[src/rtl/fetch_seq_ctrl.sv]
// ---------------------------------------------------------------------------
// fetch_seq_ctrl
//
// Purpose:
//   Instruction-fetch sequencer sitting between the PC register and an
//   SRAM-like instruction bus (req / addr_ok / data_ok). It keeps exactly one
//   fetch outstanding, tells the PC when to advance (pc+4 or a redirect
//   target), remembers redirects that arrive while a fetch is in flight so
//   the wrong-path word can be thrown away, and holds one fetched
//   instruction for the decode stage.
//
// Ports:
//   clock_i             clock
//   reset_i             asynchronous reset, active-low
//   pc_i                current PC register value
//   pc_advance_o        PC updates at the next edge (0 holds PC)
//   pc_redirect_o       with pc_advance_o: load pc_redirect_addr_o, not pc+4
//   pc_redirect_addr_o  redirect target for the PC
//   redirect_i          flush/redirect request (already prioritised)
//   redirect_addr_i     target of redirect_i
//   inst_req_o          bus request
//   inst_addr_o         bus address
//   inst_addr_ok_i      bus accepted the request
//   inst_data_ok_i      bus read data valid
//   inst_rdata_i        bus read data
//   id_stall_i          decode cannot accept the buffered entry
//   inst_valid_o        output buffer holds an entry
//   inst_o              buffered instruction word
//   inst_pc_o           PC of the buffered instruction
//   inst_adel_o         buffered entry is a misaligned-fetch fault
//
// Optional feature (define FETCH_PERF_CNT_EN):
//   perf_wait_cycles_o  saturating count of cycles spent in S_REQ or S_WAIT
//   perf_cancel_cnt_o   saturating count of returned words that were dropped
// ---------------------------------------------------------------------------
module fetch_seq_ctrl #(
    parameter int DATA_W = 32,
    parameter int PERF_W = 32
) (
    input  logic              clock_i,
    input  logic              reset_i,
    input  logic [31:0]       pc_i,
    output logic              pc_advance_o,
    output logic              pc_redirect_o,
    output logic [31:0]       pc_redirect_addr_o,
    input  logic              redirect_i,
    input  logic [31:0]       redirect_addr_i,
    output logic              inst_req_o,
    output logic [31:0]       inst_addr_o,
    input  logic              inst_addr_ok_i,
    input  logic              inst_data_ok_i,
    input  logic [DATA_W-1:0] inst_rdata_i,
    input  logic              id_stall_i,
    output logic              inst_valid_o,
    output logic [DATA_W-1:0] inst_o,
    output logic [31:0]       inst_pc_o,
    output logic              inst_adel_o
`ifdef FETCH_PERF_CNT_EN
    ,
    output logic [PERF_W-1:0] perf_wait_cycles_o,
    output logic [PERF_W-1:0] perf_cancel_cnt_o
`endif
);

    typedef enum logic [1:0] {
        S_IDLE = 2'd0,
        S_REQ  = 2'd1,
        S_WAIT = 2'd2,
        S_ERR  = 2'd3
    } state_t;

    state_t              state_q;
    state_t              state_d;

    logic                buf_valid_q;
    logic [DATA_W-1:0]   buf_inst_q;
    logic [31:0]         buf_pc_q;
    logic                buf_adel_q;

    logic                cancel_q;
    logic [31:0]         pend_addr_q;

    logic                buf_free;
    logic                buf_consume;
    logic                buf_load;
    logic [DATA_W-1:0]   load_inst;
    logic                load_adel;
    logic                buf_flush;
    logic                set_cancel;
    logic                clr_cancel;

    // The buffer is handed to decode on any cycle it is valid and decode is
    // not stalling; "free" means a new entry could be written this cycle.
    assign buf_consume = buf_valid_q & ~id_stall_i;
    assign buf_free    = ~buf_valid_q | ~id_stall_i;

    assign inst_valid_o = buf_valid_q;
    assign inst_o       = buf_inst_q;
    assign inst_pc_o    = buf_pc_q;
    assign inst_adel_o  = buf_adel_q;

    // Next-state and control decode. Every non-buffer output is a pure
    // function of the current state and inputs. While reset_i is low all of
    // them are forced to 0 so the bus and PC see nothing even if redirect_i
    // happens to be high during reset. A redirect that coincides with the
    // returning word wins over an older pending redirect (newest target).
    always_comb begin
        state_d            = state_q;
        pc_advance_o       = 1'b0;
        pc_redirect_o      = 1'b0;
        pc_redirect_addr_o = 32'd0;
        inst_req_o         = 1'b0;
        inst_addr_o        = 32'd0;
        buf_load           = 1'b0;
        load_inst          = '0;
        load_adel          = 1'b0;
        buf_flush          = 1'b0;
        set_cancel         = 1'b0;
        clr_cancel         = 1'b0;
        if (reset_i) begin
            unique case (state_q)
                S_IDLE: begin
                    if (redirect_i) begin
                        pc_advance_o       = 1'b1;
                        pc_redirect_o      = 1'b1;
                        pc_redirect_addr_o = redirect_addr_i;
                        buf_flush          = 1'b1;
                    end else if (buf_free && (pc_i[1:0] != 2'b00)) begin
                        buf_load  = 1'b1;
                        load_adel = 1'b1;
                        state_d   = S_ERR;
                    end else if (buf_free) begin
                        state_d = S_REQ;
                    end
                end
                S_REQ: begin
                    inst_req_o  = 1'b1;
                    inst_addr_o = pc_i;
                    if (redirect_i) begin
                        set_cancel = 1'b1;
                        buf_flush  = 1'b1;
                    end
                    if (inst_addr_ok_i) begin
                        state_d = S_WAIT;
                    end
                end
                S_WAIT: begin
                    if (inst_data_ok_i) begin
                        state_d    = S_IDLE;
                        clr_cancel = 1'b1;
                        if (redirect_i) begin
                            pc_advance_o       = 1'b1;
                            pc_redirect_o      = 1'b1;
                            pc_redirect_addr_o = redirect_addr_i;
                            buf_flush          = 1'b1;
                        end else if (cancel_q) begin
                            pc_advance_o       = 1'b1;
                            pc_redirect_o      = 1'b1;
                            pc_redirect_addr_o = pend_addr_q;
                        end else begin
                            pc_advance_o = 1'b1;
                            buf_load     = 1'b1;
                            load_inst    = inst_rdata_i;
                        end
                    end else if (redirect_i) begin
                        set_cancel = 1'b1;
                        buf_flush  = 1'b1;
                    end
                end
                S_ERR: begin
                    if (redirect_i) begin
                        pc_advance_o       = 1'b1;
                        pc_redirect_o      = 1'b1;
                        pc_redirect_addr_o = redirect_addr_i;
                        buf_flush          = 1'b1;
                        state_d            = S_IDLE;
                    end
                end
                default: begin
                    state_d = S_IDLE;
                end
            endcase
        end
    end

    // State, output buffer and pending-redirect registers. Buffer priority
    // is flush, then load, then consume, otherwise hold. The PC captured
    // with a load is pc_i itself, because the PC only advances on the same
    // edge that writes the buffer.
    always_ff @(posedge clock_i or negedge reset_i) begin
        if (!reset_i) begin
            state_q     <= S_IDLE;
            buf_valid_q <= 1'b0;
            buf_inst_q  <= '0;
            buf_pc_q    <= 32'd0;
            buf_adel_q  <= 1'b0;
            cancel_q    <= 1'b0;
            pend_addr_q <= 32'd0;
        end else begin
            state_q <= state_d;
            if (buf_flush) begin
                buf_valid_q <= 1'b0;
            end else if (buf_load) begin
                buf_valid_q <= 1'b1;
                buf_inst_q  <= load_inst;
                buf_pc_q    <= pc_i;
                buf_adel_q  <= load_adel;
            end else if (buf_consume) begin
                buf_valid_q <= 1'b0;
            end
            if (clr_cancel) begin
                cancel_q <= 1'b0;
            end else if (set_cancel) begin
                cancel_q    <= 1'b1;
                pend_addr_q <= redirect_addr_i;
            end
        end
    end

`ifdef FETCH_PERF_CNT_EN
    logic in_flight;
    logic discard;

    assign in_flight = (state_q == S_REQ) || (state_q == S_WAIT);
    assign discard   = reset_i && (state_q == S_WAIT) && inst_data_ok_i &&
                       (cancel_q || redirect_i);

    // Performance counters stick at all ones instead of wrapping.
    always_ff @(posedge clock_i or negedge reset_i) begin
        if (!reset_i) begin
            perf_wait_cycles_o <= '0;
            perf_cancel_cnt_o  <= '0;
        end else begin
            if (in_flight && (perf_wait_cycles_o != {PERF_W{1'b1}})) begin
                perf_wait_cycles_o <= perf_wait_cycles_o + 1'b1;
            end
            if (discard && (perf_cancel_cnt_o != {PERF_W{1'b1}})) begin
                perf_cancel_cnt_o <= perf_cancel_cnt_o + 1'b1;
            end
        end
    end
`endif

endmodule

[config.mk]
export PLATFORM = ihp-sg13g2
export DESIGN_NAME = fetch_seq_ctrl
export DESIGN_NICKNAME = d
export VERILOG_FILES = /design/src/rtl/fetch_seq_ctrl.sv
export SDC_FILE = /design/constraint.sdc
export NUM_CORES = 1
export LEC_CHECK = 0
export BUFFER_PORTS_ARGS = -buffer_cell sg13g2_buf_2
export CAP_MARGIN = 40
export CORE_AREA = 18 18 152 155
export DETAILED_ROUTE_END_ITERATION = 8
export DIE_AREA = 0 0 170 173
export HOLD_SLACK_MARGIN = 0.12
export PLACE_DENSITY = 0.8
export SLEW_MARGIN = 0
export SYNTH_ARGS = -nofsm -noshare
export SYNTH_HDL_FRONTEND = slang
export SYNTH_SLANG_ARGS = --single-unit
[constraint.sdc]
create_clock -name clock_i -period 1.5 [get_ports clock_i]
set_clock_uncertainty 0.1 [all_clocks]
set_input_delay 0.3 -clock clock_i [delete_from_list [all_inputs] [get_ports clock_i]]
set_output_delay 0.3 -clock clock_i [all_outputs]
set_load 0.05 [all_outputs]
# Yosys cells after proc, flatten, opt, wreduce, memory -nomap -nowiden
# Cells that the tools add are included.
# Widths: inputs -> output; s select.
# classes
n_shift	0
n_reduce_logical	10
bitwise	6
addsub	0
n_mux	52
mul	0
n_div	0
n_eq_ne	8
n_lt_le_gt_ge	0
# ops
op	n
$mux 32	12
$pmux 32 s2	1
$mux 1	28
$mux 2	6
$ne 2x2->1 const B	4
$pmux 1 s2	4
$pmux 2 s4	1
$reduce_and 6->1	1
$eq 2x2->1 const B	2
$not 1->1	4
$reduce_and 2->1	2
$reduce_bool 2->1	2
$reduce_or 4->1	1
$ne 3x3->1 const B	1
$reduce_bool 3->1	1
$eq 2x1->1 const B	1
$logic_not 2->1	1
$reduce_or 2->1	1
$and 1x1->1	1
$logic_and 1x1->1	1
$or 1x1->1	1
# totals
elab_cells	83
mem_bits_rw	0
memories	0
output_inout_bits	133
latchBits	0
regBits	101
inputBits	102
romBits	0

# Longest topological paths before layout
# Gate-level depths: netlist of the first run.
# depth
depth_word	9
mapped_depth	7
mapped_depth_nobuf	4

# Least setup slack after synthesis of the first run
# OpenSTA, ideal clock, no wires.
# synth_timing
path_type	input to output
startpoint	input port reset_i
endpoint	output port inst_addr_o[22]
t_arrival_ns	1.299
n_path_buf	3
required_time_ns	1.100
path_stages	6
slack_ns	-0.199
path_cell_list	buf_2 > nor2b_1 > and2_1 > buf_1 > buf_1 > and2_1
# synth_between
elab_chain_cells	1
# synth_rtl
item	line_no	text
from (decl)	41	input logic reset_i,
$mux 32	120	if (reset_i) begin
to (decl)	49	output logic [31:0] inst_addr_o,
# Every way passes these cells.

# Worst setup path in the final report of the first run
# layout_timing
startpoint	register state_q[1]
endpoint	output port inst_addr_o[22]
# layout_between
elab_chain_cells	3
# layout_rtl
item	line_no	text
from (decl)	72	state_t state_q;
from (signal assigned)	200	state_q <= state_d;
$eq 2x1->1	121	unique case (state_q)
$mux 32	121	
$mux 32	120	
# Every way passes these cells.

==> results.cfg, run 1 <==
[global_routing]
first_global_vias = 4906
use_metal2_pct = 33.3
grt_pass1_wl_um = 39000
metal4_usage_pct = 1.58
grtUsagemetal3_pct = 15.4
antenna_found_initial = 0
gr-total-overflow = 0
busiest_layer = Metal2
grt_max_degree = 17
grtUsageTotal_pct = 12.0

[layout]
final_cells = 823
drive_gt1_share_pct = 44.3
area_delta_synth_final_pct = 74.2
n_fill_cell = 588
n_antenna_cell = 0
nets = 916

[setup_path]
max_stage_delay_ps = 210
critPathBufInv = 5
cp.required_ps = 1100
worstReg2RegEnd = pend_addr_q[8]
end_kind = output port
cpMaxStageDelayCell = dfrbpq_2
cp_max_fo = 8
r2r_setup_slack_ps = -20
cp_common_cell = buf_8
r2r_start = state_q[0]
path_class = register to output port
cp.arrival_ps = 1320
r2r_cells = 11
cp_cell_sequence = buf_1 -> buf_1 -> nor2b_2 -> and2_1 -> buf_8 -> buf_8 -> and2_2 -> buf_8
path_delay_family = buffers and inverters
critPathLaunchType = register
cp.depth = 8

[die]
ios = 235
num_tap_cells = 0
die_y_um = 173
std_cell_rows = 36
die_area_sq_mm = 0.0294
core_area_sq_mm = 0.0182
initial_core_util_pct = 46.1
die_x_um = 170

[synthesis]
syn_area_sq_mm = 0.00837
synth_area_leaders = dfrbpq_1 (59%), mux2_1 (14%), and2_1 (7.2%), a21o_1 (4.9%), a22oi_1 (4.8%)
yosysTopAreaCellShare_pct = 59.1
yosysMostFrequentCell = dfrbpq_1
postSynthNetCount = 502
yosysTopAreaCell = dfrbpq_1
synthDistinctLibCells = 21
ys_ff_latch = 101
syn_area_per_cell_sq_um = 20.9
syn_inst = 400
synthTopCellsByCount = dfrbpq_1 (101), and2_1 (66), mux2_1 (65), a22oi_1 (37), nor2_1 (37)
ys_warn_count = 1
ys_seq_area_share_pct = 59.1
ys.flop_type = dfrbpq_1

[route]
first_pass_iters = 4
dr_total_vias = 4822
ant_nets = 0
routedWlPerCell_um = 33.8
wl_metal4_um = 1760
wl_metal2_um = 16000
avgViaCountPerCell = 5.86
metal3_length_um = 9990
drc = 0
drt_iter0_drc = 318
drt-total-wl_um = 27800

[job]
cap_violations = 0

[sta]
worst_slew_pin_slew_ps = 250
drv_fanout = 1
period_minus_slack_ps = 1720
finalSetupViolCount = 74
period_share_pct = 114
rsz0062_at_grt = yes
fmax_mhz = 583
hold_viol = 0
slew-limit-headroom_pct = 90.0
worst_slack_ps = -216
finalSetupTns_ps = -11470
maxSlewViolCount = 0

[status]
status = complete, but fails checks
violations = max-fanout violations, negative setup slack

[clocking]
cts.sinks = 101
cts_tree = built
cts_buffers = 17
root_buffer = buf_4
h-tree-depth = 4
clock_latency_ps = 330
cts.path.max_buffers = 2
clkTransAtPathRegs_ps = 40

[pwr]
peakVddDrop_mv = 8.65
p_total_uw = 12200
power.density_mw_per_mm2 = 834
p_leak_uw = 0.419

[worst_hold_path]
hold_path.startpoint = pc_i[1]
hold_path.class = primary input to register
worst_hold_path.endpoint = inst_pc_o[1]
hold_path_depth = 3

[placement]
dp_cells = 685
hpwl_um = 17100
gp_congestion = 0.548
io_buffers = 234
==> power breakdown <==
part           switching (uW)  internal, uW  total (uW)
combinational            2780          2160        4940
sequential                448          5270        5720
clock                     681           827        1510
total                    3910          8250       12200
==> placed cells by master (no fill, tap or decap), types with 3 or more instances in the layout <==
| cell type | count |
|---|---|
| a21o_1 | 32 |
| a22oi_1 | 37 |
| and2_1 | 36 |
| and2_2 | 30 |
| buf_1 | 54 |
| buf_2 | 179 |
| buf_4 | 10 |
| buf_8 | 102 |
| dfrbpq_1 | 99 |
| dlygate4sd3_1 | 96 |
| inv_1 | 15 |
| mux2_1 | 65 |
| nand2_1 | 6 |
| nand2b_1 | 3 |
| nand3b_1 | 3 |
| nor2_1 | 3 |
| nor2_2 | 34 |
| o21ai_1 | 4 |
==> cell type report <==
| class | count | area [sq um] | share of cell area (%) |
|---|---|---|---|
| clock buffer | 17 | 392 | 2.69 |
| multi-input combinational | 264 | 3320 | 22.8 |
| sequential | 101 | 4950 | 34.0 |
| inverter | 4 | 21.8 | 0.149 |
| clock inverter | 11 | 59.9 | 0.411 |
| timing repair buffer | 426 | 5830 | 40.0 |
==> state kept, by name, indices dropped and copies added (netlist names) <==
signal / count
inst_pc_o: 32
state_q: 2
inst_adel_o: 1
inst_o: 32
inst_valid_o: 1
cancel_q: 1
pend_addr_q: 32
==> worst max path at each step <==
| stage | from | to | slack (ps) |
|---|---|---|---|
| CTS | state_q[0] | pc_redirect_addr_o[15] | -150 |
| global placement | reset_i | inst_addr_o[8] | -20 |
| global route | state_q[1] | inst_addr_o[22] | -340 |
| floorplan | reset_i | inst_addr_o[22] | -30 |
| finish | state_q[1] | inst_addr_o[22] | -220 |
| detailed placement | redirect_i | pc_redirect_addr_o[31] | -350 |
==> routing by layer <==
layer,vias up,part of all wire (%)
Metal2,2336,58
Metal4,0,6.3
Metal3,176,36
Metal1,2310,-
Metal5,-,0
==> worst min-delay path, cell delays in order <==
cell,delay (ps)
buf_2,70
buf_1,90
mux2_1,120
==> timing repair <==
item,in CTS,in global routing
hold buffers,96,0
setup buffers,7,9
cloned,0,0
endpoints found under the hold margin,97,0
endpoints found under the setup margin,67,109
resized for setup,121,62
pin swaps,3,17
==> stage by stage <==
| stage | util (%) | area [sq um] | setup slack, ps | hold slack (ps) |
|---|---|---|---|---|
| after floorplan | - | 8540 | -34.5 | 199 |
| after global placement | 61.5 | 11200 | -21.3 | 198 |
| after detailed placement | 61.6 | 11200 | -345 | 201 |
| after CTS | 77.2 | 14000 | -151 | 134 |
| after global routing | 80.3 | 14600 | -341 | 164 |
| final | 80.3 | 14600 | -216 | 182 |
==> cells by family after synthesis <==
group	share of synthesized area [%]
buffers and inverters	3.66
AND/OR/NAND/NOR	12.9
multiplexers	14.1
AO/OA/AOI/OAI	10.2
flip-flops	59.1
No activity file was read; power rests on OpenSTA's default activity.
==> inputs of run 2 (changes only) <==
- CELL_PAD_IN_SITES_DETAIL_PLACEMENT: not set -> 0
- CELL_PAD_IN_SITES_GLOBAL_PLACEMENT: not set -> 2
- CORE_AREA: 18 18 152 155 -> 18 18 184 187
- DIE_AREA: 0 0 170 173 -> 0 0 202 205
- GPL_TIMING_DRIVEN: not set -> 0
- PLACE_DENSITY: 0.8 -> not set
- PLACE_DENSITY_LB_ADDON: not set -> 0.1
- REMOVE_ABC_BUFFERS: not set -> 1
==> results.cfg, run 2 (same netlist as run 1, synthesis figures left out) <==
[status]
status = complete, but fails checks
violations = max-fanout violations, negative setup slack

[sta]
period_share_pct = 114
period_minus_slack_ps = 1700
finalSetupTns_ps = -7360
rsz0062_at_grt = yes
worst_slack_ps = -205
slew-limit-headroom_pct = 90.4
drv_fanout = 1
worst_slew_pin_slew_ps = 240
holdWs_ps = 154
maxSlewViolCount = 0
finalSetupViolCount = 57
fmax_mhz = 587
hold_viol = 0

[setup_path]
cp.required_ps = 1100
cp_cell_sequence = buf_8 -> nand2b_1 -> nor3_2 -> buf_4 -> buf_8 -> a22oi_1 -> nor2_2 -> buf_8
path_class = register to output port
end_kind = output port
path_delay_family = buffers and inverters
cp.arrival_ps = 1300
critPathLaunchType = register
critPathBufInv = 4
max_stage_delay_ps = 190
cpMaxStageDelayCell = dfrbpq_2
cp_common_cell = buf_8
cp_max_fo = 8

[pwr]
sw_frac_of_total_pct = 30.2
p_sw_uw = 3850
p_leak_uw = 0.982
p_seq_share_pct = 44.4
p_int_uw = 8890
combinationalPowerShare_pct = 36.5
peakVddDrop_mv = 19.2
p_clk_share_pct = 19.2
power.density_mw_per_mm2 = 876

[die]
ios = 235
core_area_sq_mm = 0.0275
std_cell_rows = 44
die_x_um = 202
die_y_um = 205
num_tap_cells = 0
initial_core_util_pct = 30.4
die_area_sq_mm = 0.0414

[route]
drt_iter0_drc = 156
first_pass_iters = 4
dr_total_vias = 4436
avgViaCountPerCell = 5.50
routedWlPerCell_um = 31.0
drt-total-wl_um = 25000
ant_nets = 0
drc = 0

[layout]
multiInputGateArea_sq_mm = 0.00325
drive_gt1_share_pct = 41.3
mostFrequentLayoutCell = buf_2
area_delta_synth_final_pct = 73.8
n_fill_cell = 1452
layout_common_cells = buf_2 (179), dfrbpq_1 (99), dlygate4sd3_1 (96), and2_1 (65), mux2_1 (65)
regArea_sq_mm = 0.00495
n_antenna_cell = 0
nets = 900

[worst_hold_path]
hold_path.class = primary input to register

[global_routing]
gr-total-overflow = 0
first_global_vias = 4945
grt_max_degree = 17
grtUsageTotal_pct = 8.06
antenna_found_initial = 0
grt_pass1_wl_um = 36900

[clocking]
root_buffer = buf_8
cts_buffers = 17
cts_tree = built
cts.path.max_buffers = 2
clock_latency_ps = 300
h-tree-depth = 4
clkTransAtPathRegs_ps = 30
cts.sinks = 101

[placement]
hpwl_um = 18400
gp_congestion = 0.595
io_buffers = 234

[job]
cap_violations = 0
run 2: cell count changes in the layout (fill, tap and decap cells not counted), sizes merged:
cell  change
buf      -16
run 2: routing by layer:
metal,up-vias,global-route usage [%],wire (um)
Metal1,2279,-,-
Metal2,2121,19.0,12600
Metal3,36,13.7,12100
Metal4,0,0.141,303
Metal5,-,0,0
run 2: what timing repair did:
item | in CTS | in global routing
endpoints found under the hold margin | 96 | 0
setup endpoints to repair | 155 | 145
hold buffers | 96 | 0
resized for setup | 219 | 22
pin swaps | 8 | 1
setup buffers | 17 | 1
run 2: worst reg2reg max path: stages (launching register included):
cell and delay [ps]:
dfrbpq_2 190, buf_8 80, nand2b_1 100, buf_2 100
nor4_2 130, buf_2 120, buf_1 150, buf_4 160
and2_1 90, a21o_1 60
run 2: final timing paths:
kind | start | end | slack, ps | cells after the start
max in group asynchronous | reset_i | inst_o[11] | 520 | 4
min in group asynchronous | reset_i | inst_pc_o[5] | 210 | 3
worst min-delay path | inst_addr_ok_i | state_q[1] | 150 | 3
worst min register to register | inst_adel_o | inst_adel_o | 200 | 2
worst max-delay path | state_q[0] | pc_redirect_addr_o[12] | -200 | 8
worst max register to register | state_q[0] | inst_o[5] | 100 | 9
run 2: cell type report:
| type | instances | area share [%] |
|---|---|---|
| clock buffers | 17 | 5.15 |
| multi-input cells | 264 | 22.4 |
| clock inverters | 11 | 0.412 |
| repair buffers | 410 | 37.9 |
| flip-flops and latches | 101 | 34.0 |
| inverters | 4 | 0.150 |
run 2: metrics by stage:
| stage | instance area, sq um | cells | util, % | power, uW | setup WS [ps] |
|---|---|---|---|---|---|
| 6_report | 14500 | 807 | 52.8 | 12700 | -205 |
| 5_1_grt | 14500 | 807 | 52.8 | 13200 | -313 |
| 4_1_cts | 14400 | 807 | 52.3 | 12800 | -219 |
| 3_5_place_dp | 10700 | 668 | 38.8 | 9560 | -1010 |
| 3_3_place_gp | 10200 | 603 | 37.1 | 9580 | -3820 |
| 2_1_floorplan | 8080 | 369 | - | 8280 | -1210 |
run 2: power by group through the flow:
stage	registers, uW	clock network (uW)	logic [uW]
after floorplan	6780	0	1490
after global placement	5680	0	3900
after detailed placement	5660	0	3900
after CTS	5660	2490	4600
after global routing	5750	2590	4880
final	5660	2440	4650
==> inputs of run 3 (changes only) <==
- REMOVE_ABC_BUFFERS: 1 -> not set
==> results.cfg, run 3 (same netlist as run 1, synthesis figures left out) <==
[clocking]
cts.sinks = 101
clock_latency_ps = 300
cts_tree = built
clkTransAtPathRegs_ps = 30
h-tree-depth = 4
root_buffer = buf_8
cts.path.max_buffers = 2
cts_buffers = 17

[die]
core_area_sq_mm = 0.0275
die_area_sq_mm = 0.0414
initial_core_util_pct = 30.4
std_cell_rows = 44
ios = 235
die_y_um = 205
num_tap_cells = 0
die_x_um = 202

[sta]
slew-limit-headroom_pct = 90.2
worst_slew_pin_slew_ps = 245
drv_fanout = 1
period_minus_slack_ps = 1660
finalSetupViolCount = 63
maxSlewViolCount = 0
worst_slack_ps = -155
holdWs_ps = 151
period_share_pct = 110
hold_viol = 0
rsz0062_at_grt = yes
fmax_mhz = 604

[pwr]
combinationalPowerShare_pct = 39.8
p_leak_uw = 0.943
p_sw_uw = 3980
p_total_uw = 13400
sw_frac_of_total_pct = 29.6
peakVddDrop_mv = 7.71
p_seq_share_pct = 42.1
power.density_mw_per_mm2 = 848
p_clk_share_pct = 18.2
p_int_uw = 9440

[setup_path]
path_class = register to output port
critPathLaunchType = register
cp_max_fo = 8
cp.required_ps = 1100
cp.arrival_ps = 1260
end_kind = output port

[job]
cap_violations = 0

[placement]
hpwl_um = 19300
dpl-instance-area_sq_mm = 0.0110
io_buffers = 234
gp_congestion = 0.574

[route]
ant_nets = 0
drt-total-wl_um = 25700
dr_total_vias = 4456
routedWlPerCell_um = 30.8
wl_metal2_um = 14700
wl_metal4_um = 250
first_pass_iters = 4
drt_iter0_drc = 165
metal3_length_um = 10700
drc = 0
avgViaCountPerCell = 5.35

[layout]
n_fill_cell = 1356
drive_gt1_share_pct = 46.9
multiInputGateArea_sq_mm = 0.00333
nets = 926
finalInstanceArea_sq_mm = 0.0158
n_antenna_cell = 0
mostFrequentLayoutCell = buf_2
area_delta_synth_final_pct = 89.1
regArea_sq_mm = 0.00495
layout_common_cells = buf_2 (178), dfrbpq_1 (99), dlygate4sd3_1 (97), buf_8 (94), mux2_1 (65)

[global_routing]
first_global_vias = 5046
gr-total-overflow = 0
grt_pass1_wl_um = 38000
antenna_found_initial = 0
grt_max_degree = 17
grtUsageTotal_pct = 8.30

[worst_hold_path]
hold_path.class = primary input to register

[status]
status = complete, but fails checks
violations = max-fanout violations, negative setup slack
[run 3: cell count changes in the layout (fill, tap and decap cells not counted), sizes merged]
cell | before | now
dlygate4sd3 | 96 | 97
buf | 331 | 356
[run 3: timing repair]
item,4_1_cts,5_1_grt
pin swaps,46,22
setup endpoints to repair,163,152
endpoints found under the hold margin,98,0
hold buffers,97,0
setup buffers,31,7
gates resized for setup,277,19
[run 3: final cells by class]
class                   instances  share of cell area, %
repair buffers                408                   39.0
flip-flops and latches        101                   31.3
multi-input cells             264                   21.1
clock buffers                  17                   4.74
plain buffers                  28                   3.38
clock inverters                11                  0.378
inverters                       4                  0.138
[run 3: worst max-delay path: stages (launching register included)]
cell,delay (ps)
dfrbpq_2,200
buf_2,90
buf_8,80
nor2b_2,30
a21oi_2,70
nand2_2,60
buf_8,90
buf_8,80
buf_16,80
nor2_2,70
buf_8,100
[run 3: path summary, 6_finish.rpt]
path                                 from                     end  slack [ps]  cells after the start
max                            state_q[1]  pc_redirect_addr_o[10]        -160                     10
min reg2reg                    inst_o[10]              inst_o[10]         210                      1
max in group asynchronous         reset_i              inst_o[17]         170                      5
min in group asynchronous         reset_i           inst_pc_o[18]         290                      2
min                        inst_addr_ok_i              state_q[1]         150                      3
max reg2reg                    state_q[1]         pend_addr_q[11]          90                     10
[run 3: power by group through the flow]
stage	clock [uW]	sequential, uW	combinational (uW)
finish	2440	5640	5340
global route	2600	5740	5580
CTS	2500	5650	5280
detailed placement	0	5660	4060
global placement	0	5640	3980
floorplan	0	6760	1610
[run 3: layer usage]
layer | share of wire [%] | GRT usage [%] | vias up
Metal5 | 0 | 0 | -
Metal4 | 0.97 | 0 | 0
Metal3 | 42 | 12.5 | 52
Metal2 | 57 | 21.8 | 2077
Metal1 | - | - | 2327
[run 3: stage by stage]
stage	utilization (%)	worst slack (ps)	setup TNS, ps	instances
after detailed placement	39.9	-1340	-157860	679
after global routing	57.4	-239	-12280	833
final	57.4	-155	-6570	833
after floorplan	-	-34.5	-34.5	400
after global placement	38.7	-1630	-277990	634
after CTS	57.0	-247	-12040	829
